This run uses the IHP SG13G2 PDK with a modified .lib file. The gates' delay, capacitance and power values were changed, so the results differ from those of the original IHP SG13G2. The other PDK files (.lef, .gds, wire RC) are unchanged.

==> src/rtl/cdc_in_arbiter_pkg.sv <==
// Shared types and defaults for the USB CDC bulk IN stream arbiter.
// Holds the FSM encoding and default parameter values.
package cdc_in_arbiter_pkg;

  typedef enum logic {
    ST_IDLE  = 1'b0,
    ST_GRANT = 1'b1
  } arb_state_e;

  localparam int DEF_N_REQ        = 4;
  localparam int DEF_MAX_BURST    = 64;
  localparam int DEF_IDLE_TIMEOUT = 16;

  function automatic int idx_w(input int n);
    return (n > 1) ? $clog2(n) : 1;
  endfunction

endpackage

==> src/rtl/cdc_in_arbiter_if.sv <==
// Requester/usb_cdc IN side bundle for the CDC IN arbiter.
// slave is the arbiter view, master is the producers+usb_cdc view.
interface cdc_in_arbiter_if #(
  parameter int N_REQ = cdc_in_arbiter_pkg::DEF_N_REQ
);

  logic [8*N_REQ-1:0] req_data_i;
  logic [N_REQ-1:0]   req_valid_i;
  logic [N_REQ-1:0]   req_last_i;
  logic [N_REQ-1:0]   req_ready_o;
  logic [7:0]         in_data_o;
  logic               in_valid_o;
  logic               in_ready_i;
  logic [N_REQ-1:0]   grant_o;
  logic               busy_o;

  modport slave (
    input  req_data_i,
    input  req_valid_i,
    input  req_last_i,
    input  in_ready_i,
    output req_ready_o,
    output in_data_o,
    output in_valid_o,
    output grant_o,
    output busy_o
  );

  modport master (
    output req_data_i,
    output req_valid_i,
    output req_last_i,
    output in_ready_i,
    input  req_ready_o,
    input  in_data_o,
    input  in_valid_o,
    input  grant_o,
    input  busy_o
  );

endinterface

==> src/rtl/cdc_in_arbiter_rr_pick.sv <==
// Combinational round-robin picker: first set request above
// the pointer, wrapping around.
module rr_pick #(
  parameter int N  = 4,
  parameter int IW = 2
) (
  input  logic [N-1:0]  req_i,
  input  logic [IW-1:0] ptr_i,
  output logic [N-1:0]  pick_o,
  output logic [IW-1:0] idx_o,
  output logic          found_o
);

  function automatic logic [IW-1:0] wrap(input int v);
    return IW'(v % N);
  endfunction

  logic          hit;
  logic [IW-1:0] sel;
  logic [N-1:0]  onehot;

  always_comb begin
    hit    = 1'b0;
    sel    = '0;
    onehot = '0;
    for (int i = 1; i <= N; i++) begin
      if (!hit && req_i[wrap(int'(ptr_i) + i)]) begin
        hit = 1'b1;
        sel = wrap(int'(ptr_i) + i);
      end
    end
    if (hit) onehot[sel] = 1'b1;
  end

  assign pick_o  = onehot;
  assign idx_o   = sel;
  assign found_o = hit;

endmodule

==> src/rtl/cdc_in_arbiter.sv <==
// Round-robin arbiter sharing the usb_cdc bulk IN byte stream.
// Grant is held per message; released on last, burst limit or idle gap.
module cdc_in_arbiter
  import cdc_in_arbiter_pkg::*;
#(
  parameter int N_REQ        = DEF_N_REQ,
  parameter int MAX_BURST    = DEF_MAX_BURST,
  parameter int IDLE_TIMEOUT = DEF_IDLE_TIMEOUT
) (
  input logic              clk_i,
  input logic              rstn_i,
  cdc_in_arbiter_if.slave  bus
);

  localparam int IW = idx_w(N_REQ);
  localparam int BW = $clog2(MAX_BURST + 1);
  localparam int TW = $clog2(IDLE_TIMEOUT + 1);

  arb_state_e       state_q, state_d;
  logic [IW-1:0]    g_q, g_d;
  logic [IW-1:0]    ptr_q, ptr_d;
  logic [N_REQ-1:0] gnt_q, gnt_d;
  logic [BW-1:0]    burst_q, burst_d;
  logic [TW-1:0]    idle_q, idle_d;

  logic [N_REQ-1:0] pick;
  logic [IW-1:0]    pick_idx;
  logic             found;

  rr_pick #(
    .N  (N_REQ),
    .IW (IW)
  ) u_pick (
    .req_i   (bus.req_valid_i),
    .ptr_i   (ptr_q),
    .pick_o  (pick),
    .idx_o   (pick_idx),
    .found_o (found)
  );

  logic             gv;
  logic             gl;
  logic [7:0]       gdata;
  logic             xfer;
  logic             rel;
  logic [BW-1:0]    burst_nx;
  logic [TW-1:0]    idle_nx;
  logic [7:0]       in_data;
  logic             in_valid;
  logic [N_REQ-1:0] req_ready;
  logic             busy;

  always_comb begin
    state_d   = state_q;
    g_d       = g_q;
    ptr_d     = ptr_q;
    gnt_d     = gnt_q;
    burst_d   = burst_q;
    idle_d    = idle_q;
    gv        = bus.req_valid_i[g_q];
    gl        = bus.req_last_i[g_q];
    gdata     = bus.req_data_i[{g_q, 3'b000} +: 8];
    xfer      = 1'b0;
    rel       = 1'b0;
    burst_nx  = burst_q;
    idle_nx   = idle_q;
    in_data   = '0;
    in_valid  = 1'b0;
    req_ready = '0;
    busy      = 1'b0;
    unique case (state_q)
      ST_IDLE: begin
        if (found) begin
          state_d = ST_GRANT;
          g_d     = pick_idx;
          ptr_d   = pick_idx;
          gnt_d   = pick;
        end
      end
      ST_GRANT: begin
        busy           = 1'b1;
        in_valid       = gv;
        in_data        = gdata;
        req_ready[g_q] = bus.in_ready_i;
        xfer           = gv & bus.in_ready_i;
        burst_nx       = burst_q + BW'(xfer);
        // a stalled but valid requester is not idle
        if (gv)
          idle_nx = '0;
        else if (idle_q != TW'(IDLE_TIMEOUT))
          idle_nx = idle_q + 1'b1;
        rel = (xfer && gl)
            || (xfer && burst_nx == BW'(MAX_BURST))
            || (idle_nx == TW'(IDLE_TIMEOUT));
        if (rel) begin
          state_d = ST_IDLE;
          gnt_d   = '0;
          burst_d = '0;
          idle_d  = '0;
        end else begin
          burst_d = burst_nx;
          idle_d  = idle_nx;
        end
      end
      default: begin
        state_d = ST_IDLE;
        gnt_d   = '0;
      end
    endcase
  end

  always_ff @(posedge clk_i) begin
    if (!rstn_i) begin
      state_q <= ST_IDLE;
      g_q     <= '0;
      ptr_q   <= IW'(N_REQ - 1);
      gnt_q   <= '0;
      burst_q <= '0;
      idle_q  <= '0;
    end else begin
      state_q <= state_d;
      g_q     <= g_d;
      ptr_q   <= ptr_d;
      gnt_q   <= gnt_d;
      burst_q <= burst_d;
      idle_q  <= idle_d;
    end
  end

  assign bus.in_data_o   = in_data;
  assign bus.in_valid_o  = in_valid;
  assign bus.req_ready_o = req_ready;
  assign bus.grant_o     = gnt_q;
  assign bus.busy_o      = busy;

endmodule
==> src/flat_wrapper.sv <==
// flat-port wrapper written by rule: the top's interface ports become plain ports
module cdc_in_arbiter_flat import cdc_in_arbiter_pkg::*;
#(
  parameter int N_REQ        = DEF_N_REQ,
  parameter int MAX_BURST    = DEF_MAX_BURST,
  parameter int IDLE_TIMEOUT = DEF_IDLE_TIMEOUT
)
  (clk_i, rstn_i, bus_req_data_i, bus_req_valid_i, bus_req_last_i, bus_in_ready_i, bus_req_ready_o, bus_in_data_o, bus_in_valid_o, bus_grant_o, bus_busy_o);
  cdc_in_arbiter_if #(.N_REQ(N_REQ)) bus_i ();
  input logic clk_i;
  input logic rstn_i;
  input wire logic [$bits(bus_i.req_data_i)-1:0] bus_req_data_i;
  input wire logic [$bits(bus_i.req_valid_i)-1:0] bus_req_valid_i;
  input wire logic [$bits(bus_i.req_last_i)-1:0] bus_req_last_i;
  input wire logic [$bits(bus_i.in_ready_i)-1:0] bus_in_ready_i;
  output wire logic [$bits(bus_i.req_ready_o)-1:0] bus_req_ready_o;
  output wire logic [$bits(bus_i.in_data_o)-1:0] bus_in_data_o;
  output wire logic [$bits(bus_i.in_valid_o)-1:0] bus_in_valid_o;
  output wire logic [$bits(bus_i.grant_o)-1:0] bus_grant_o;
  output wire logic [$bits(bus_i.busy_o)-1:0] bus_busy_o;
  assign bus_i.req_data_i = bus_req_data_i;
  assign bus_i.req_valid_i = bus_req_valid_i;
  assign bus_i.req_last_i = bus_req_last_i;
  assign bus_i.in_ready_i = bus_in_ready_i;
  assign bus_req_ready_o = bus_i.req_ready_o;
  assign bus_in_data_o = bus_i.in_data_o;
  assign bus_in_valid_o = bus_i.in_valid_o;
  assign bus_grant_o = bus_i.grant_o;
  assign bus_busy_o = bus_i.busy_o;
  cdc_in_arbiter #(.N_REQ(N_REQ), .MAX_BURST(MAX_BURST), .IDLE_TIMEOUT(IDLE_TIMEOUT)) u_core (.clk_i(clk_i), .rstn_i(rstn_i), .bus(bus_i));
endmodule
==> config.mk <==
export PLATFORM = ihp-sg13g2
export DESIGN_NAME = cdc_in_arbiter_flat
export DESIGN_NICKNAME = d
export VERILOG_FILES = /design/src/rtl/cdc_in_arbiter_pkg.sv /design/src/rtl/cdc_in_arbiter_if.sv /design/src/rtl/cdc_in_arbiter_rr_pick.sv /design/src/rtl/cdc_in_arbiter.sv /design/src/flat_wrapper.sv
export SDC_FILE = /design/constraint.sdc
export NUM_CORES = 1
export LEC_CHECK = 0
export BUFFER_PORTS_ARGS = -buffer_cell sg13g2_buf_2
export CAP_MARGIN = 20
export CORE_ASPECT_RATIO = 1.2
export CORE_MARGIN = 18
export CORE_UTILIZATION = 51
export DETAILED_ROUTE_END_ITERATION = 10
export LIB_FILES = /design/modified/sg13g2_stdcell_typ_1p20V_25C.lib
export MAX_ROUTING_LAYER = Metal4
export PLACE_DENSITY = 0.77
export SLEW_MARGIN = 20
export SYNTH_ARGS = -nofsm -noshare
export SYNTH_HDL_FRONTEND = slang
export SYNTH_SLANG_ARGS = --single-unit
export TNS_END_PERCENT = 50
==> constraint.sdc <==
create_clock -name clk_i -period 1.8 [get_ports clk_i]
set_input_delay 0.27 -clock clk_i [delete_from_list [all_inputs] [get_ports clk_i]]
set_output_delay 0.27 -clock clk_i [all_outputs]
set_load 0.03 [all_outputs]
==> ihp-sg13g2_excerpts/config.mk <==
# From ihp-sg13g2/config.mk (excerpt)
# The design's config.mk overrides what is set with ?=.
export DONT_USE_CELLS += \
sg13g2_lgcp_1 \
sg13g2_sighold \
sg13g2_slgcp_1 \
sg13g2_dfrbp_2
export MIN_ROUTING_LAYER    ?= Metal2
export MAX_ROUTING_LAYER    ?= Metal5
==> ihp-sg13g2_excerpts/tech.lef <==
# From ihp-sg13g2/lef/sg13g2_tech.lef (excerpt)
LAYER Metal1
  TYPE ROUTING ;
  DIRECTION HORIZONTAL ;
  PITCH 0.42 ;
  WIDTH 0.16 ;
END Metal1
LAYER Metal2
  TYPE ROUTING ;
  DIRECTION VERTICAL ;
  PITCH 0.48 ;
  WIDTH 0.20 ;
END Metal2
LAYER Metal3
  TYPE ROUTING ;
  DIRECTION HORIZONTAL ;
  PITCH 0.42 ;
  WIDTH 0.20 ;
END Metal3
LAYER Metal4
  TYPE ROUTING ;
  DIRECTION VERTICAL ;
  PITCH 0.48 ;
  WIDTH 0.20 ;
END Metal4
LAYER Metal5
  TYPE ROUTING ;
  DIRECTION HORIZONTAL ;
  PITCH 0.42 ;
  WIDTH 0.20 ;
END Metal5
# From ihp-sg13g2/lef/sg13g2_stdcell.lef (excerpt)
SITE CoreSite
  CLASS CORE ;
  SIZE 0.48 BY 3.78 ;
END CoreSite
==> ihp-sg13g2_excerpts/setRC.tcl <==
# From ihp-sg13g2/setRC.tcl (excerpt)
# Resistance in kohm and capacitance in pF, per um of wire. Final timing uses extracted values instead.
set_layer_rc -layer Metal2 -resistance 2.53519E-03 -capacitance 1.69121E-04
set_layer_rc -layer Metal3 -resistance 1.54329E-03 -capacitance 1.82832E-04
set_layer_rc -layer Metal4 -resistance 6.31424E-04 -capacitance 1.66454E-04
set_layer_rc -layer Metal5 -resistance 6.84051E-04 -capacitance 8.57431E-05
set_wire_rc -signal -resistance 2.07259E-03 -capacitance 1.73072E-04
set_wire_rc -clock -resistance 2.48603E-03 -capacitance 1.44812E-04
==> ihp-sg13g2_excerpts/modified/cells.lib <==
/* modified .lib: these are not the original PDK's values */
/* An excerpt, not the whole library; the values are the modified ones that the flow read. It holds,
   for a selection of cell families, the type with the most instances after synthesis of the first
   run. It also covers part of the worst setup path after layout of the first run. Delay tables are
   given for some arcs of that path, cut to the rows and columns near its slews and loads. Where
   several tables fit an arc's edges, the slowest sets its delay; tables that set no delay on this
   path are left out. Further tables are examples, with their first few index points only. Other
   cells, attributes and tables are omitted. */
/* /design/modified/sg13g2_stdcell_typ_1p20V_25C.lib (modified) */
library (sg13g2_stdcell_typ_1p20V_25C) {
  delay_model : table_lookup;
  capacitive_load_unit (1,pf);
  leakage_power_unit : "1pW";
  time_unit : "1ns";
  voltage_unit : "1V";
  nom_voltage : 1.2;
  power_lut_template (POWER_7x7ds1) {
    variable_1 : input_transition_time;
    variable_2 : total_output_net_capacitance;
  }
  lu_table_template (TIMING_DELAY_7x7ds1) {
    variable_1 : input_net_transition;
    variable_2 : total_output_net_capacitance;
  }
  power_lut_template (passive_POWER_7x1ds1) {
    variable_1 : input_transition_time;
  }
  cell (sg13g2_a21oi_1) {
    area : 9.072;
    cell_leakage_power : 161.413;
    pin (Y) {
      direction : "output";
      function : "!((A1*A2)+B1)";
      timing () {
        related_pin : "A1";
        timing_sense : negative_unate;
        timing_type : combinational;
        cell_rise (TIMING_DELAY_7x7ds1) {
          index_1 ("0.0186, 0.0966");
          index_2 ("0.001, 0.0234, 0.039");
          values ( \
            "0.0600451, 0.22874, 0.343982", \
            "0.0929892, 0.270287, 0.386072" \
          );
        }
      }
    }
    pin (A1) {
      direction : "input";
      capacitance : 0.00458116;
    }
    pin (A2) {
      direction : "input";
      capacitance : 0.00463522;
    }
    pin (B1) {
      direction : "input";
      capacitance : 0.004375;
    }
  }
  cell (sg13g2_and2_1) {
    area : 9.072;
    cell_leakage_power : 236.689;
    pin (X) {
      direction : "output";
      function : "(A*B)";
      timing () {
        related_pin : "B";
        timing_sense : positive_unate;
        timing_type : combinational;
        cell_fall (TIMING_DELAY_7x7ds1) {
          index_1 ("0.0186, 0.0966");
          index_2 ("0.001, 0.0234");
          values ( \
            "0.0639026, 0.122684", \
            "0.101261, 0.161218" \
          );
        }
      }
      internal_power () {
        related_pin : "B";
        rise_power (POWER_7x7ds1) {
          index_1 ("0.0186, 0.0966");
          index_2 ("0.001, 0.0234, 0.039");
          values ( \
            "0.00834359, 0.00877333, 0.00877584", \
            "0.00808036, 0.00846505, 0.00856791" \
          );
        }
      }
    }
    pin (A) {
      direction : "input";
      capacitance : 0.00312735;
    }
    pin (B) {
      direction : "input";
      capacitance : 0.00311943;
    }
  }
  cell (sg13g2_buf_1) {
    area : 7.2576;
    cell_leakage_power : 164.372;
    pin (X) {
      direction : "output";
      function : "A";
    }
    pin (A) {
      direction : "input";
      capacitance : 0.00239919;
    }
  }
  cell (sg13g2_buf_2) {
    area : 9.072;
    pin (X) {
      direction : "output";
      function : "A";
      timing () {
        related_pin : "A";
        timing_sense : positive_unate;
        timing_type : combinational;
        cell_fall (TIMING_DELAY_7x7ds1) {
          index_1 ("0.0186, 0.0966");
          index_2 ("0.001, 0.0468");
          values ( \
            "0.0732572, 0.147082", \
            "0.116794, 0.192179" \
          );
        }
      }
    }
    pin (A) {
      direction : "input";
      capacitance : 0.00277642;
    }
  }
  cell (sg13g2_dfrbpq_1) {
    area : 48.9888;
    cell_leakage_power : 668.776;
    pin (Q) {
      direction : "output";
      function : "IQ";
      timing () {
        related_pin : "CLK";
        timing_sense : non_unate;
        timing_type : rising_edge;
        cell_rise (TIMING_DELAY_7x7ds1) {
          index_1 ("0.0186, 0.0966");
          index_2 ("0.0648, 0.108");
          values ( \
            "0.31317, 0.424344", \
            "0.348421, 0.459668" \
          );
        }
      }
    }
    pin (CLK) {
      direction : "input";
      capacitance : 0.00307434;
      internal_power () {
        rise_power (passive_POWER_7x1ds1) {
          index_1 ("0.0186, 0.0966");
          values ( \
            "0.00916884, 0.00884821" \
          );
        }
      }
    }
    pin (D) {
      direction : "input";
      capacitance : 0.00157578;
    }
    pin (RESET_B) {
      direction : "input";
      capacitance : 0.00564619;
    }
    ff (IQ,IQN) {
      clear : "RESET_B'";
      clocked_on : "CLK";
      next_state : "D";
    }
  }
  cell (sg13g2_inv_1) {
    area : 5.4432;
    cell_leakage_power : 64.2633;
    pin (Y) {
      direction : "output";
      function : "!(A)";
      timing () {
        related_pin : "A";
        timing_sense : negative_unate;
        timing_type : combinational;
        cell_rise (TIMING_DELAY_7x7ds1) {
          index_1 ("0.0186, 0.0966");
          index_2 ("0.001, 0.0234");
          values ( \
            "0.0166574, 0.0687665", \
            "0.0322651, 0.103177" \
          );
        }
      }
    }
    pin (A) {
      direction : "input";
      capacitance : 0.0040431;
    }
  }
  cell (sg13g2_mux4_1) {
    area : 38.1024;
    cell_leakage_power : 581.219;
    pin (X) {
      direction : "output";
      function : "(A0*(!S0*!S1))+(A1*(S0*!S1))+(A2*(!S0*S1))+(A3*(S0*S1))";
      timing () {
        related_pin : "S0";
        timing_sense : negative_unate;
        timing_type : combinational;
        when : "(A2 * !A3 * S1)";
        cell_fall (TIMING_DELAY_7x7ds1) {
          index_1 ("0.174, 0.3294");
          index_2 ("0.001, 0.0234");
          values ( \
            "0.23112, 0.302956", \
            "0.264195, 0.335861" \
          );
        }
      }
      internal_power () {
        related_pin : "S1";
        rise_power (POWER_7x7ds1) {
          index_1 ("0.0186, 0.0966, 0.174");
          index_2 ("0.001, 0.0234, 0.039");
          values ( \
            "0.00654409, 0.00680739, 0.00684761", \
            "0.00680229, 0.0071212, 0.00714214", \
            "0.0070416, 0.00728281, 0.00734617" \
          );
        }
      }
    }
    pin (A0) {
      direction : "input";
      capacitance : 0.00375624;
    }
    pin (A1) {
      direction : "input";
      capacitance : 0.00372565;
    }
    pin (A2) {
      direction : "input";
      capacitance : 0.00375442;
    }
    pin (A3) {
      direction : "input";
      capacitance : 0.00383779;
    }
    pin (S0) {
      direction : "input";
      capacitance : 0.0111359;
    }
    pin (S1) {
      direction : "input";
      capacitance : 0.00677437;
    }
  }
  cell (sg13g2_nand3_1) {
    area : 9.072;
    cell_leakage_power : 108.981;
    pin (Y) {
      direction : "output";
      function : "!(A*B*C)";
      timing () {
        related_pin : "A";
        timing_sense : negative_unate;
        timing_type : combinational;
        cell_rise (TIMING_DELAY_7x7ds1) {
          index_1 ("0.0186, 0.0966, 0.174");
          index_2 ("0.001, 0.0234, 0.039");
          values ( \
            "0.0202387, 0.0706159, 0.104775", \
            "0.0389424, 0.104571, 0.139828", \
            "0.0482236, 0.131553, 0.170873" \
          );
        }
      }
    }
    pin (A) {
      direction : "input";
      capacitance : 0.0038013;
    }
    pin (B) {
      direction : "input";
      capacitance : 0.00397253;
    }
    pin (C) {
      direction : "input";
      capacitance : 0.0039325;
    }
  }
  cell (sg13g2_nor2_1) {
    area : 7.2576;
    cell_leakage_power : 89.5574;
    pin (Y) {
      direction : "output";
      function : "!(A+B)";
      timing () {
        related_pin : "A";
        timing_sense : negative_unate;
        timing_type : combinational;
        cell_rise (TIMING_DELAY_7x7ds1) {
          index_1 ("0.0186, 0.0966");
          index_2 ("0.001, 0.0234");
          values ( \
            "0.0532738, 0.219605", \
            "0.0833255, 0.259131" \
          );
        }
      }
    }
    pin (A) {
      direction : "input";
      capacitance : 0.00361841;
    }
    pin (B) {
      direction : "input";
      capacitance : 0.00347368;
    }
  }
  cell (sg13g2_o21ai_1) {
    area : 9.072;
    cell_leakage_power : 182.362;
    pin (Y) {
      direction : "output";
      function : "!((A1+A2)*B1)";
      timing () {
        related_pin : "A1";
        timing_sense : negative_unate;
        timing_type : combinational;
        cell_rise (TIMING_DELAY_7x7ds1) {
          index_1 ("0.0186, 0.0966");
          index_2 ("0.001, 0.0234, 0.039");
          values ( \
            "0.0601573, 0.201264, 0.297886", \
            "0.0858135, 0.230429, 0.327305" \
          );
        }
      }
    }
    pin (A1) {
      direction : "input";
      capacitance : 0.003911;
    }
    pin (A2) {
      direction : "input";
      capacitance : 0.0038751;
    }
    pin (B1) {
      direction : "input";
      capacitance : 0.00372317;
    }
  }
  cell (sg13g2_or2_1) {
    area : 9.072;
    cell_leakage_power : 132.129;
    pin (X) {
      direction : "output";
      function : "(A+B)";
      timing () {
        related_pin : "A";
        timing_sense : positive_unate;
        timing_type : combinational;
        cell_rise (TIMING_DELAY_7x7ds1) {
          index_1 ("0.0186, 0.0966, 0.174");
          index_2 ("0.001, 0.0234");
          values ( \
            "0.043966, 0.095426", \
            "0.0729537, 0.124822", \
            "0.0916477, 0.144194" \
          );
        }
      }
    }
    pin (A) {
      direction : "input";
      capacitance : 0.00377719;
    }
    pin (B) {
      direction : "input";
      capacitance : 0.00351459;
    }
  }
  cell (sg13g2_tiehi) {
    area : 7.2576;
    cell_leakage_power : 49.3562;
    pin (L_HI) {
      direction : "output";
      function : "1";
    }
  }
  cell (sg13g2_xor2_1) {
    area : 14.5152;
    cell_leakage_power : 280.922;
    pin (X) {
      direction : "output";
      function : "(A^B)";
      timing () {
        related_pin : "A";
        timing_sense : non_unate;
        timing_type : combinational;
        cell_rise (TIMING_DELAY_7x7ds1) {
          index_1 ("0.0186, 0.0966, 0.174");
          index_2 ("0.001, 0.0234");
          values ( \
            "0.0634243, 0.20592", \
            "0.0943268, 0.241668", \
            "0.113238, 0.27176" \
          );
        }
      }
    }
    pin (A) {
      direction : "input";
      capacitance : 0.0075263;
    }
    pin (B) {
      direction : "input";
      capacitance : 0.00672765;
    }
  }
}
# results with the modified .lib
### Word-level counts from Yosys, hierarchy flattened

Index checks and enable logic that the tools add are counted.

* register bits: 21
* bits of input ports: 43
* output and inout port bits: 18
* word-level logic and storage cells: 82

* $add $sub $neg: 6
* order comparisons: 8
* equality and inequality tests: 5
* shifts and indexed selects: 1
* muxes and demuxes: 39
* bitwise logic cells: 3
* reductions and logical operators: 14

Operators with widths (count)
* $shiftx 32x6->8: 1
* $mux 5: 4
* $lt 2x3->1 const B: 6
* $mux 1: 16
* $bmux 1 s2: 6
* $mux 4: 3
* $mux 2: 4
* $mux 8: 1
* $pmux 4 s2: 1
* $add 7x1->7: 1
* $eq 7x7->1 const B: 1
* $logic_and 1x1->1: 7
* $mux 7: 1
* $add 5x1->5 const B: 1
* $eq 5x5->1 const B: 1
* $ne 5x5->1 const B: 1
* $add 2x1->2 const B: 2
* $add 2x2->2 const B: 2
* $and 4x4->4: 1
* $demux 1 s2: 2
* $ge 2x1->1 const B: 2
* $reduce_and 2->1: 2
* $logic_not 1->1: 3
* $logic_or 1x1->1: 2
* other kinds (5): 5

### Depth between registers and ports, before layout

Gate-level depths: netlist of the first run.

* depth after elaboration: 19
* depth in mapped cells: 6
* mapped depth without buffers: 5

### By module

From an unflattened synthesis of the first run, not the netlist that was laid out.

* cells, all modules: 192
* area total of the unflattened synthesis: 3082.6 µm²

Modules (own cells, without submodules)
* cdc_in_arbiter: instances 1, cells each 155, area each 2632.6 µm², seq. area each 1028.8 µm²
* rr_pick: instances 1, cells each 37, area each 449.9 µm², seq. area each 0.0 µm²

### Worst setup path after synthesis of the first run

No wires, ideal clock.

* kind: flip-flop to output port
* start: register u_core.g_q[0]
* end: output bus_req_ready_o[1]
* arrival: 1226 ps
* required time: 1530 ps
* slack: 304 ps
* cell stages (with the launch flop): 5
* path buffers: 2
* cells stage by stage: dfrbpq_1 -> buf_16 -> buf_1 -> inv_1 -> nor3_1

* longest elaborated chain between the ends: 6
* elaborated cells on any way between the ends: 7
* those cells by class: 2 x order compare; 3 x mux; 1 x bitwise; 1 x reduce/logical

RTL lines
* start: declaration: RTL line cdc_in_arbiter.sv:20 `logic [IW-1:0] g_q, g_d;`
* start signal: assignment: RTL line cdc_in_arbiter.sv:122 `g_q <= g_d;`
* $lt 2x3->1 (implied by the code) or $ge 2x1->1 (tied branches): RTL line cdc_in_arbiter.sv:84 `req_ready[g_q] = bus.in_ready_i;`
* $logic_and 1x1->1 (implied by the code): RTL line cdc_in_arbiter.sv:84
* $mux 1 (implied by the code): RTL line cdc_in_arbiter.sv:84
* $demux 1 s2 *: RTL line cdc_in_arbiter.sv:84
* $and 4x4->4 (no source line) *
* $mux 4 *: RTL line cdc_in_arbiter.sv:71 `unique case (state_q)`
* end: declaration: RTL line flat_wrapper.sv:16 `output wire logic [$bits(bus_i.req_ready_o)-1:0] bus_req_ready_o;`

Every way passes the cells marked *; elsewhere a longest branch is shown, timed or not.

### Worst setup path in the final report of the first run

* start: register u_core.g_q[0]
* end: output bus_in_data_o[6]

* longest elaborated chain between the ends: 2

RTL lines
* $shiftx 32x6->8: RTL line cdc_in_arbiter.sv:62 `gdata = bus.req_data_i[{g_q, 3'b000} +: 8];`
* $mux 8: RTL line cdc_in_arbiter.sv:71
* end: declaration: RTL line flat_wrapper.sv:17 `output wire logic [$bits(bus_i.in_data_o)-1:0] bus_in_data_o;`

No other way between the ends.

### Cells and area after synthesis of the first run, for the excerpt's cell types

Cells by type
* dfrbpq_1: count 21, total area 1028.8 µm²
* nor2_1: count 15, total area 108.9 µm²
* and2_1: count 13, total area 117.9 µm²
* nand3_1: count 11, total area 99.8 µm²
* o21ai_1: count 11, total area 99.8 µm²
* inv_1: count 10, total area 54.4 µm²
* mux4_1: count 9, total area 342.9 µm²
* a21oi_1: count 8, total area 72.6 µm²
* buf_1: count 8, total area 58.1 µm²
* xor2_1: count 4, total area 58.1 µm²
* or2_1: count 3, total area 27.2 µm²
* buf_2: count 1, total area 9.1 µm²
* tiehi: count 1, total area 7.3 µm²
* types not in the excerpt (18): count 50, total area 578.6 µm²
* total: count 165, total area 2663.4 µm²

### Cell delays on the worst setup path of the routed design of the first run

With extracted wires. A load is pins plus wire; the timer also models wire resistance, so a delay can differ from the table's value at that load.

* kind: flip-flop to output port
* clock arrival at the launching flip-flop: 0.2331 ns

Arc by arc
* dfrbpq_1: pins CLK -> Q, edges rise -> rise, wire delay to the input 0.0000 ns, input slew 0.0541 ns, fanout 8, load 0.0766 pF, cell delay 0.3590 ns, arrival at the output 0.5920 ns
* buf_1: pins A -> X, edges rise -> rise, wire delay to the input 0.0005 ns, input slew 0.2910 ns, fanout 3, load 0.0445 pF, cell delay 0.3042 ns, arrival at the output 0.8968 ns
* mux4_1: pins S0 -> X, edges rise -> fall, wire delay to the input 0.0004 ns, input slew 0.2244 ns, fanout 1, load 0.0055 pF, cell delay 0.2563 ns, arrival at the output 1.1535 ns
* and2_1: pins B -> X, edges fall -> fall, wire delay to the input 0.0000 ns, input slew 0.0425 ns, fanout 1, load 0.0051 pF, cell delay 0.0862 ns, arrival at the output 1.2398 ns
* buf_2: pins A -> X, edges fall -> fall, wire delay to the input 0.0000 ns, input slew 0.0305 ns, fanout 1, load 0.0329 pF, cell delay 0.1312 ns, arrival at the output 1.3710 ns

* arrival: 1.3714 ns
* required time: 1.5300 ns
* slack: 0.1586 ns

# results with the modified .lib
==> flow_metrics.env, run 1 <==
export IMPL_hp_start="u_core.bus.grant_o[3]"
export IMPL_worstPathRequired_ns=1.53
export IMPL_setup_viol=0
export IMPL_rr_startpoint="u_core.g_q[0]"
export IMPL_cts_made_buffers=5
export IMPL_min_path_cells=2
export IMPL_wl_metal2_mm=3.14
export IMPL_endpoint_kind="output port"
export IMPL_grt_pass1_vias=1447
export IMPL_power_density_nw_per_um2=323
export IMPL_cts_tree="built"
export IMPL_dr_wl_metal3_mm=2.66
export IMPL_min_path_type="flip-flop to flip-flop"
export IMPL_grt_antenna_before_repair=0
export IMPL_via_per_inst=5.57
export IMPL_vias=1425
export IMPL_clock_latency_ns=0.23
export IMPL_die_h_um=115
export IMPL_yosysTopAreaCellShare_pct=38.6
export IMPL_power_leakage_nw=118
export IMPL_hold_viol_final=0
export IMPL_wire_per_inst_um=23.3
export IMPL_grt_max_degree=9
export IMPL_whs_endpoint="u_core.bus.grant_o[3]"
export IMPL_insertedDiodeCount=0
export IMPL_nets=298
export IMPL_synth_area_leaders="dfrbpq_1, mux4_1, and2_1"
export IMPL_synth_area_per_cell_um2=16.1
export IMPL_fin_hold_ws_ns=0.281
export IMPL_coreArea_um2=4940
export IMPL_fmax_mhz=609
export IMPL_synth_cell_types=31
export IMPL_ant_nets=0
export IMPL_die_area_um2=11700
export IMPL_slew_violations=0
export IMPL_htree_num_levels=2
export IMPL_ys_ff_latch=21
export IMPL_clkTransAtPathRegs_ns=0.05
export IMPL_io_pins=61
export IMPL_rows=20
export IMPL_period_share_pct=91.2
export IMPL_syn_inst=165
export IMPL_start_util_pct=54.0
export IMPL_finalSetupTns_ns=0
export IMPL_drc=0
export IMPL_min_period_ns=1.64
export IMPL_wl_metal4_um=159
export IMPL_reg2reg_to="u_core.bus.grant_o[2]"
export IMPL_maxCapViolations=0
export IMPL_port_buffers=60
export IMPL_gp_congestion=0.769
export IMPL_nWellTaps=0
export IMPL_drive_gt1_share_pct=28.1
export IMPL_die_w_um=102
export IMPL_reg2reg_depth=5
export IMPL_drv_fanout=0
export IMPL_drtPass1Iterations=4
export IMPL_crit_fanout=8
export IMPL_finalClockSkew_ns=0.00270
export IMPL_clockBufferDepth=2
export IMPL_routed_wl_mm=5.95
export IMPL_ir_worst_vdd_uv=2850
export IMPL_yosysWarnings=1
export IMPL_worst_slew_pin_slew_ns=0.294
export IMPL_cts_sinks=21
export IMPL_grt_usage_pct=10.7
export IMPL_status="completed"
export IMPL_criticalPathCategory="flip-flop to output port"
export IMPL_netlist_area_um2=2660
export IMPL_grt_pass1_wl_mm=9.63
export IMPL_synth_top_cell_by_area="dfrbpq_1"
export IMPL_r2r_slack_ns=0.29
export IMPL_area_delta_synth_final_pct=29.0
export IMPL_synth_seq_area_share_pct=38.6
export IMPL_cp_arrival_ns=1.37
export IMPL_post_dp_hpwl_mm=5.08
export IMPL_drt_iter0_drc=91
export IMPL_cts_setup_buffers=0
export IMPL_slew_headroom_pct=88.3
export IMPL_grt_overflow=0
export IMPL_rsz0062_at_grt="false"
export IMPL_cts_root_buffer="buf_4"
export IMPL_setup_worst_path_start_class="flip-flop"
[stage by stage]
step                setup slack (ns)  utilization, %  area (µm²)  std cells  total power, mW
floorplan                      0.304               -        2810        185            0.781
global placement               0.343            67.6        3330        248            0.861
detailed placement             0.286            67.6        3330        248            0.869
CTS                           0.0856            69.6        3430        256             1.11
global route                  0.0422            69.6        3440        256             1.16
finish                         0.159            69.6        3440        256             1.11
[cells in the mapped netlist]
master / number
and3_1: 2
nand3b_1: 2
and4_1: 1
mux2_1: 3
buf_16: 1
a221oi_1: 1
tiehi: 1
nand3_1: 11
nor2_1: 15
a21o_1: 2
mux4_1: 9
and2_1: 13
inv_1: 10
a21oi_1: 8
dfrbpq_1: 21
nor4_1: 1
nor2b_1: 1
buf_1: 8
nand2b_1: 2
buf_2: 1
a22oi_1: 5
nand2_1: 9
nand4_1: 3
xnor2_1: 1
xor2_1: 4
nor4_2: 1
nor2b_2: 1
o21ai_1: 11
nor3_2: 1
nor3_1: 13
or2_1: 3
[power by group]
part	switching, mW	total [mW]	internal [mW]
Combinational	0.163	0.290	0.127
Clock	0.112	0.246	0.134
Sequential	0.0266	0.572	0.545
Total	0.302	1.11	0.806
[per-layer routing]
| layer | up-vias | share of wire, % | GRT usage (%) |
|---|---|---|---|
| Metal1 | 772 | - | - |
| Metal2 | 618 | 53 | 21.2 |
| Metal3 | 35 | 45 | 10.9 |
| Metal4 | 0 | 2.7 | 0 |
| Metal5 | - | 0 | - |
[state kept, by name (all words and copies together) (netlist names)]
| name | cells |
|---|---|
| u_core.burst_q | 7 |
| u_core.idle_q | 5 |
| u_core.bus.grant_o | 4 |
| u_core.g_q | 2 |
| u_core.ptr_q | 2 |
| u_core.state_q | 1 |
[layout by cell type, fill, tap and decap left out, types with 2 or more instances in the layout]
cell type and count:
buf_2 64, dfrbpq_1 21, tiehi 21, nor2_1 15
and2_1 13, nor3_1 13, buf_1 12, nand3_1 11
o21ai_1 11, inv_1 10, mux4_1 9, nand2_1 9
a21oi_1 8, a22oi_1 5, buf_4 5, xor2_1 4
mux2_1 3, nand4_1 3, or2_1 3, and3_1 2
a21o_1 2, nand3b_1 2, nand2b_1 2
[worst max-delay path, cell delays in order (launching register included)]
cell and delay, ns:
dfrbpq_1 0.36, buf_1 0.30, mux4_1 0.26, and2_1 0.09, buf_2 0.13
[area by class of cell]
cell class | instances | area, µm²
Fill cell | 243 | 1500
Multi-Input combinational cell | 123 | 1460
Sequential cell | 21 | 1030
Timing Repair Buffer | 73 | 640
Tie cell | 21 | 152
Clock buffer | 8 | 99.8
Inverter | 10 | 54.4
[worst max path at each step]
stage | from | to | slack, ns | cells after the start
floorplan | u_core.g_q[0] | bus_req_ready_o[1] | 0.30 | 4
detailed placement | u_core.g_q[0] | u_core.bus.grant_o[2] | 0.29 | 5
CTS | u_core.g_q[0] | bus_in_data_o[5] | 0.09 | 4
global route | u_core.g_q[0] | bus_in_valid_o | 0.04 | 4
finish | u_core.g_q[0] | bus_in_data_o[6] | 0.16 | 4
global placement | u_core.g_q[0] | u_core.bus.grant_o[0] | 0.34 | 5
[repair_timing]
| item | 4_1_cts | 5_1_grt |
|---|---|---|
| gates resized for setup | 0 | 1 |
| hold buffers | 0 | 0 |
| setup endpoints to repair | 0 | 4 |
[logic make-up after synthesis]
group                  synth area share (%)
AO/OA/AOI/OAI                          10.0
XOR/XNOR                               2.72
buffers and inverters                  6.27
flip-flops                             38.6
multiplexers                           14.9
other                                 0.272
AND/OR/NAND/NOR                        27.2
Note: power is estimated with default switching activity, not from simulation.
==> run 2, diff against run 1 <==
Settings changed: RECOVER_POWER from default to 100.
# results with the modified .lib
==> flow_metrics.env, run 2 (synthesized netlist as in run 1, its figures left out) <==
export IMPL_status="completed"
export IMPL_grt_overflow=0
export IMPL_grt_pass1_wl_mm=9.63
export IMPL_rr_startpoint="u_core.g_q[0]"
export IMPL_worst_slew_pin_slew_ns=0.407
export IMPL_cp_arrival_ns=1.39
export IMPL_cts_setup_buffers=0
export IMPL_grt_pass1_vias=1447
export IMPL_area_delta_synth_final_pct=27.8
export IMPL_slew_headroom_pct=83.8
export IMPL_clockBufferDepth=2
export IMPL_gp_congestion=0.769
export IMPL_post_dp_hpwl_mm=5.08
export IMPL_crit_fanout=8
export IMPL_final_common_cell="buf_2"
export IMPL_power_mw=1.10
export IMPL_dr_wl_metal3_mm=2.64
export IMPL_die_area_um2=11700
export IMPL_period_share_pct=92.3
export IMPL_place_inst=248
export IMPL_pre_cts_ws_ns=0.286
export IMPL_grt_max_degree=9
export IMPL_htree_num_levels=2
export IMPL_die_w_um=102
export IMPL_min_path_type="flip-flop to flip-flop"
export IMPL_wl_metal4_um=157
export IMPL_cts_tree="built"
export IMPL_worstPathRequired_ns=1.53
export IMPL_nets=298
export IMPL_min_period_ns=1.66
export IMPL_finalClockSkew_ns=0.00249
export IMPL_insertedDiodeCount=0
export IMPL_routed_wl_mm=5.95
export IMPL_grt_antenna_before_repair=0
export IMPL_coreArea_um2=4940
export IMPL_drv_fanout=0
export IMPL_io_pins=61
export IMPL_ant_nets=0
export IMPL_setup_worst_path_start_class="flip-flop"
export IMPL_criticalPathCategory="flip-flop to output port"
export IMPL_wl_metal2_mm=3.15
export IMPL_final_setup_worst_slack_ns=0.138
export IMPL_hp_start="u_core.bus.grant_o[3]"
export IMPL_die_h_um=115
export IMPL_placed_area_um2=3330
export IMPL_cts_made_buffers=5
export IMPL_fin_cells=256
export IMPL_start_util_pct=54.0
export IMPL_drtPass1Iterations=4
export IMPL_final_cell_mix="buf_2, buf_1, dfrbpq_1, tiehi, nor2_1"
export IMPL_power_density_nw_per_um2=323
export IMPL_grt_usage_pct=10.7
export IMPL_fmax_mhz=602
export IMPL_clock_latency_ns=0.23
export IMPL_finalSetupTns_ns=0
export IMPL_cts_sinks=21
export IMPL_highest_layer="Metal4"
export IMPL_drt_iter0_drc=122
export IMPL_finish_instance_area_um2=3400
export IMPL_hold_viol_final=0
export IMPL_vias=1437
export IMPL_wire_per_inst_um=23.3
export IMPL_power_leakage_nw=116
export IMPL_top_register="u_core.burst_q"
export IMPL_ir_worst_vdd_uv=3120
export IMPL_endpoint_kind="output port"
export IMPL_cts_root_buffer="buf_4"
export IMPL_rows=20
export IMPL_maxCapViolations=0
export IMPL_nWellTaps=0
export IMPL_largest_register_ffs=7
export IMPL_drive_gt1_share_pct=21.5
export IMPL_port_buffers=60
export IMPL_startpoint="u_core.g_q[0]"
export IMPL_drc=0
export IMPL_rsz0062_at_grt="false"
export IMPL_slew_violations=0
export IMPL_setup_viol=0
export IMPL_via_per_inst=5.61
export IMPL_clkTransAtPathRegs_ns=0.05
[run 2: cell count changes in the layout (fill, tap and decap cells not counted)]
cell / before / now
buf_1: 12 / 28
buf_2: 64 / 48
nor2b_1: 1 / 2
nor2b_2: 1 / 0
[run 2: per-stage QoR]
stage	util [%]	hold slack (ns)
2_1_floorplan	-	0.256
3_3_place_gp	67.6	0.264
3_5_place_dp	67.6	0.270
4_1_cts	69.6	0.284
5_1_grt	69.0	0.294
6_report	69.0	0.280
[run 2: what timing repair did]
item | in CTS | in global routing
hold buffers | 0 | 0
setup endpoints to repair | 0 | 4
gates resized for setup | 0 | 1
[run 2: final timing paths]
kind	to	slack [ns]	cells past startpoint
max reg2reg	u_core.burst_q[3]	0.21	5
max	bus_in_data_o[1]	0.14	4
min	u_core.bus.grant_o[3]	0.28	2
min reg2reg	u_core.bus.grant_o[3]	0.28	2
[run 2: critical path: stages (launching register included)]
cell      delay (ns)
dfrbpq_1        0.36
buf_1           0.30
mux4_1          0.25
and2_1          0.08
buf_1           0.16
[run 2: power breakdown]
group / total (mW) / internal (mW) / switching [mW]
Sequential: 0.572 / 0.545 / 0.0265
Combinational: 0.283 / 0.120 / 0.163
Clock: 0.246 / 0.134 / 0.112
Total: 1.10 / 0.799 / 0.301
[run 2: cell type report]
cell class | count | area, µm²
clock buffers | 8 | 99.8
fillers | 255 | 1530
inverters | 10 | 54.4
multi-input cells | 123 | 1460
flip-flops and latches | 21 | 1030
tie cells | 21 | 152
repair buffers | 73 | 611
[run 2: per-layer routing]
metal	global-route usage [%]	vias up
Metal1	-	772
Metal2	21.2	622
Metal3	10.9	43
Metal4	0	0
Metal5	-	-
==> run 3, diff against run 2 <==
Settings changed: CORE_UTILIZATION 51 to 40, PLACE_DENSITY 0.77 to 0.6, SYNTH_HIERARCHICAL from default to 1.
# results with the modified .lib
==> flow_metrics.env, run 3 <==
export IMPL_status="completed"
export IMPL_clkTransAtPathRegs_ns=0.06
export IMPL_syn_inst=192
export IMPL_clkPwrFrac_pct=20.3
export IMPL_reg2reg_to="u_core/burst_q[3]"
export IMPL_synth_top_cell_by_area="dfrbpq_1"
export IMPL_p_seq_share_pct=48.1
export IMPL_wire_per_inst_um=23.5
export IMPL_finalSetupTns_ns=0
export IMPL_cp_arrival_ns=1.43
export IMPL_finalClockSkew_ns=0.00506
export IMPL_path_cells="buf_1 -> mux4_1 -> and2_1 -> buf_2"
export IMPL_reg2reg_depth=5
export IMPL_yosysTopAreaCellShare_pct=33.4
export IMPL_power_density_nw_per_um2=332
export IMPL_fin_cells=281
export IMPL_worst_slew_pin_slew_ns=0.403
export IMPL_fill_cells=461
export IMPL_drtPass1Iterations=4
export IMPL_synth_seq_area_share_pct=33.4
export IMPL_combinationalPowerShare_pct=31.6
export IMPL_place_inst=273
export IMPL_start_util_pct=40.9
export IMPL_crit_fanout=8
export IMPL_postCtsHoldBufs=0
export IMPL_startpoint="u_core/g_q[0]"
export IMPL_slowest_stage="buf_1"
export IMPL_cts_sinks=21
export IMPL_crit_buf_inv=2
export IMPL_p_sw_mw=0.384
export IMPL_die_area_um2=15300
export IMPL_period_share_pct=94.5
export IMPL_grt_pass1_wl_mm=10.4
export IMPL_endpoint_kind="output port"
export IMPL_final_common_cell="buf_2"
export IMPL_power_leakage_nw=239
export IMPL_synth_area_per_cell_um2=16.1
export IMPL_slew_violations=0
export IMPL_io_pins=61
export IMPL_cts_root_buffer="buf_4"
export IMPL_area_delta_synth_final_pct=20.3
export IMPL_slew_headroom_pct=83.9
export IMPL_drv_fanout=0
export IMPL_rsz0062_at_grt="false"
export IMPL_maxCapViolations=0
export IMPL_cts_resized=0
export IMPL_die_w_um=116
export IMPL_setup_viol=0
export IMPL_yosysWarnings=5
export IMPL_netlist_area_um2=3080
export IMPL_port_buffers=60
export IMPL_fmax_mhz=588
export IMPL_gp_congestion=0.671
export IMPL_post_dp_hpwl_mm=5.48
export IMPL_grt_pass1_vias=1642
export IMPL_rr_startpoint="u_core/g_q[0]"
export IMPL_synth_most_common_cell="dfrbpq_1"
export IMPL_crit_cells=4
export IMPL_coreArea_um2=7530
export IMPL_cts_made_buffers=5
export IMPL_min_period_ns=1.70
export IMPL_ir_worst_vdd_uv=1910
export IMPL_rows=25
export IMPL_insertedDiodeCount=0
export IMPL_grt_usage_pct=8.46
export IMPL_criticalPathCategory="flip-flop to output port"
export IMPL_ant_nets=0
export IMPL_cts_tree="built"
export IMPL_min_path_type="input pin to flip-flop"
export IMPL_htree_num_levels=2
export IMPL_top_register="u_core/burst_q"
export IMPL_synth_area_leaders="dfrbpq_1, mux4_1, nand2_1"
export IMPL_synth_cell_types=35
export IMPL_worstPathRequired_ns=1.53
export IMPL_vias=1610
export IMPL_grt_max_degree=9
export IMPL_ys_ff_latch=21
export IMPL_die_h_um=132
export IMPL_cts_setup_buffers=0
export IMPL_crit_path_end="bus_in_data_o[1]"
export IMPL_drc=0
export IMPL_drive_gt1_share_pct=21.0
export IMPL_grt_antenna_before_repair=0
export IMPL_setup_worst_path_start_class="flip-flop"
export IMPL_grt_overflow=0
export IMPL_synthFlopType="dfrbpq_1"
export IMPL_r2r_slack_ns=0.24
export IMPL_routed_wl_mm=6.60
export IMPL_switching_share_pct=31.2
export IMPL_internal_power_mw=0.848
export IMPL_nWellTaps=0
export IMPL_hold_viol_final=0
export IMPL_drt_iter0_drc=76
export IMPL_nets=323
export IMPL_final_cell_mix="buf_2, buf_1, dfrbpq_1, tiehi, nand2_1"
export IMPL_largest_register_ffs=7
export IMPL_clock_latency_ns=0.24
export IMPL_clockBufferDepth=2
export IMPL_max_stage_delay_ns=0.37
export IMPL_cp_top_family="buffers and inverters"
export IMPL_synth_common_cells="dfrbpq_1, nand2_1, o21ai_1, and2_1, a21oi_1"
export IMPL_via_per_inst=5.73
-- run 3: power by group through the flow --
| stage | clock [mW] | combinational [mW] | sequential [mW] |
|---|---|---|---|
| finish | 0.250 | 0.390 | 0.592 |
| global route | 0.277 | 0.427 | 0.597 |
| CTS | 0.257 | 0.401 | 0.593 |
| detailed placement | 0 | 0.400 | 0.601 |
| global placement | 0 | 0.398 | 0.602 |
| floorplan | 0 | 0.313 | 0.594 |
-- run 3: worst min path at each step --
| stage | slack (ns) | cells past startpoint | endpoint | start |
|---|---|---|---|---|
| final | 0.24 | 3 | u_core/bus.grant_o[1] | rstn_i |
| after global routing | 0.23 | 3 | u_core/bus.grant_o[1] | rstn_i |
| after CTS | 0.24 | 3 | u_core/bus.grant_o[1] | rstn_i |
| after detailed placement | 0.28 | 2 | u_core/burst_q[6] | u_core/burst_q[6] |
| after global placement | 0.27 | 2 | u_core/burst_q[6] | u_core/burst_q[6] |
| after floorplan | 0.26 | 2 | u_core/burst_q[6] | u_core/burst_q[6] |
-- run 3: layer usage --
layer   wire, µm  vias to the layer above  GRT usage, %
Metal5         0                        -             -
Metal4        73                        0             0
Metal1         -                      864             -
Metal3      2410                       16          8.07
Metal2      4110                      730          17.5
-- run 3: area by class of cell --
type / count / area [µm²] / area share [%]
Multi-Input combinational cell: 148 / 1750 / 47.3
Tie cell: 21 / 152 / 4.11
Clock buffer: 8 / 99.8 / 2.69
Timing Repair Buffer: 74 / 624 / 16.8
Sequential cell: 21 / 1030 / 27.7
Inverter: 9 / 49.0 / 1.32
-- run 3: worst reg2reg max path, stage by stage (launching register included) --
cell and delay, ns:
dfrbpq_1 0.32, mux4_1 0.28, nor2b_1 0.42, nand4_1 0.18, xor2_1 0.14, nor3_2 0.09
-- run 3: stage by stage --
| stage | power (mW) | hold slack (ns) | util, % | cell area, µm² | worst slack (ns) |
|---|---|---|---|---|---|
| floorplan | 0.907 | 0.257 | - | 3230 | 0.519 |
| global placement | 1.00 | 0.273 | 48.3 | 3640 | 0.376 |
| detailed placement | 1.00 | 0.276 | 48.3 | 3640 | 0.325 |
| CTS | 1.25 | 0.236 | 49.6 | 3740 | 0.0878 |
| global route | 1.30 | 0.229 | 49.3 | 3710 | 0.0166 |
| finish | 1.23 | 0.242 | 49.3 | 3710 | 0.0990 |
-- run 3: kinds of logic (layout without fill, tap and decap cells) --
family                 after synthesis  count (layout)  share of synthesized area [%]
other                                1              21                          0.235
multiplexers                        17              17                           16.5
AO/OA/AOI/OAI                       36              36                           11.8
flip-flops                          21              21                           33.4
XOR/XNOR                             5               5                           2.35
buffers and inverters               22              91                           9.36
AND/OR/NAND/NOR                     90              90                           26.3
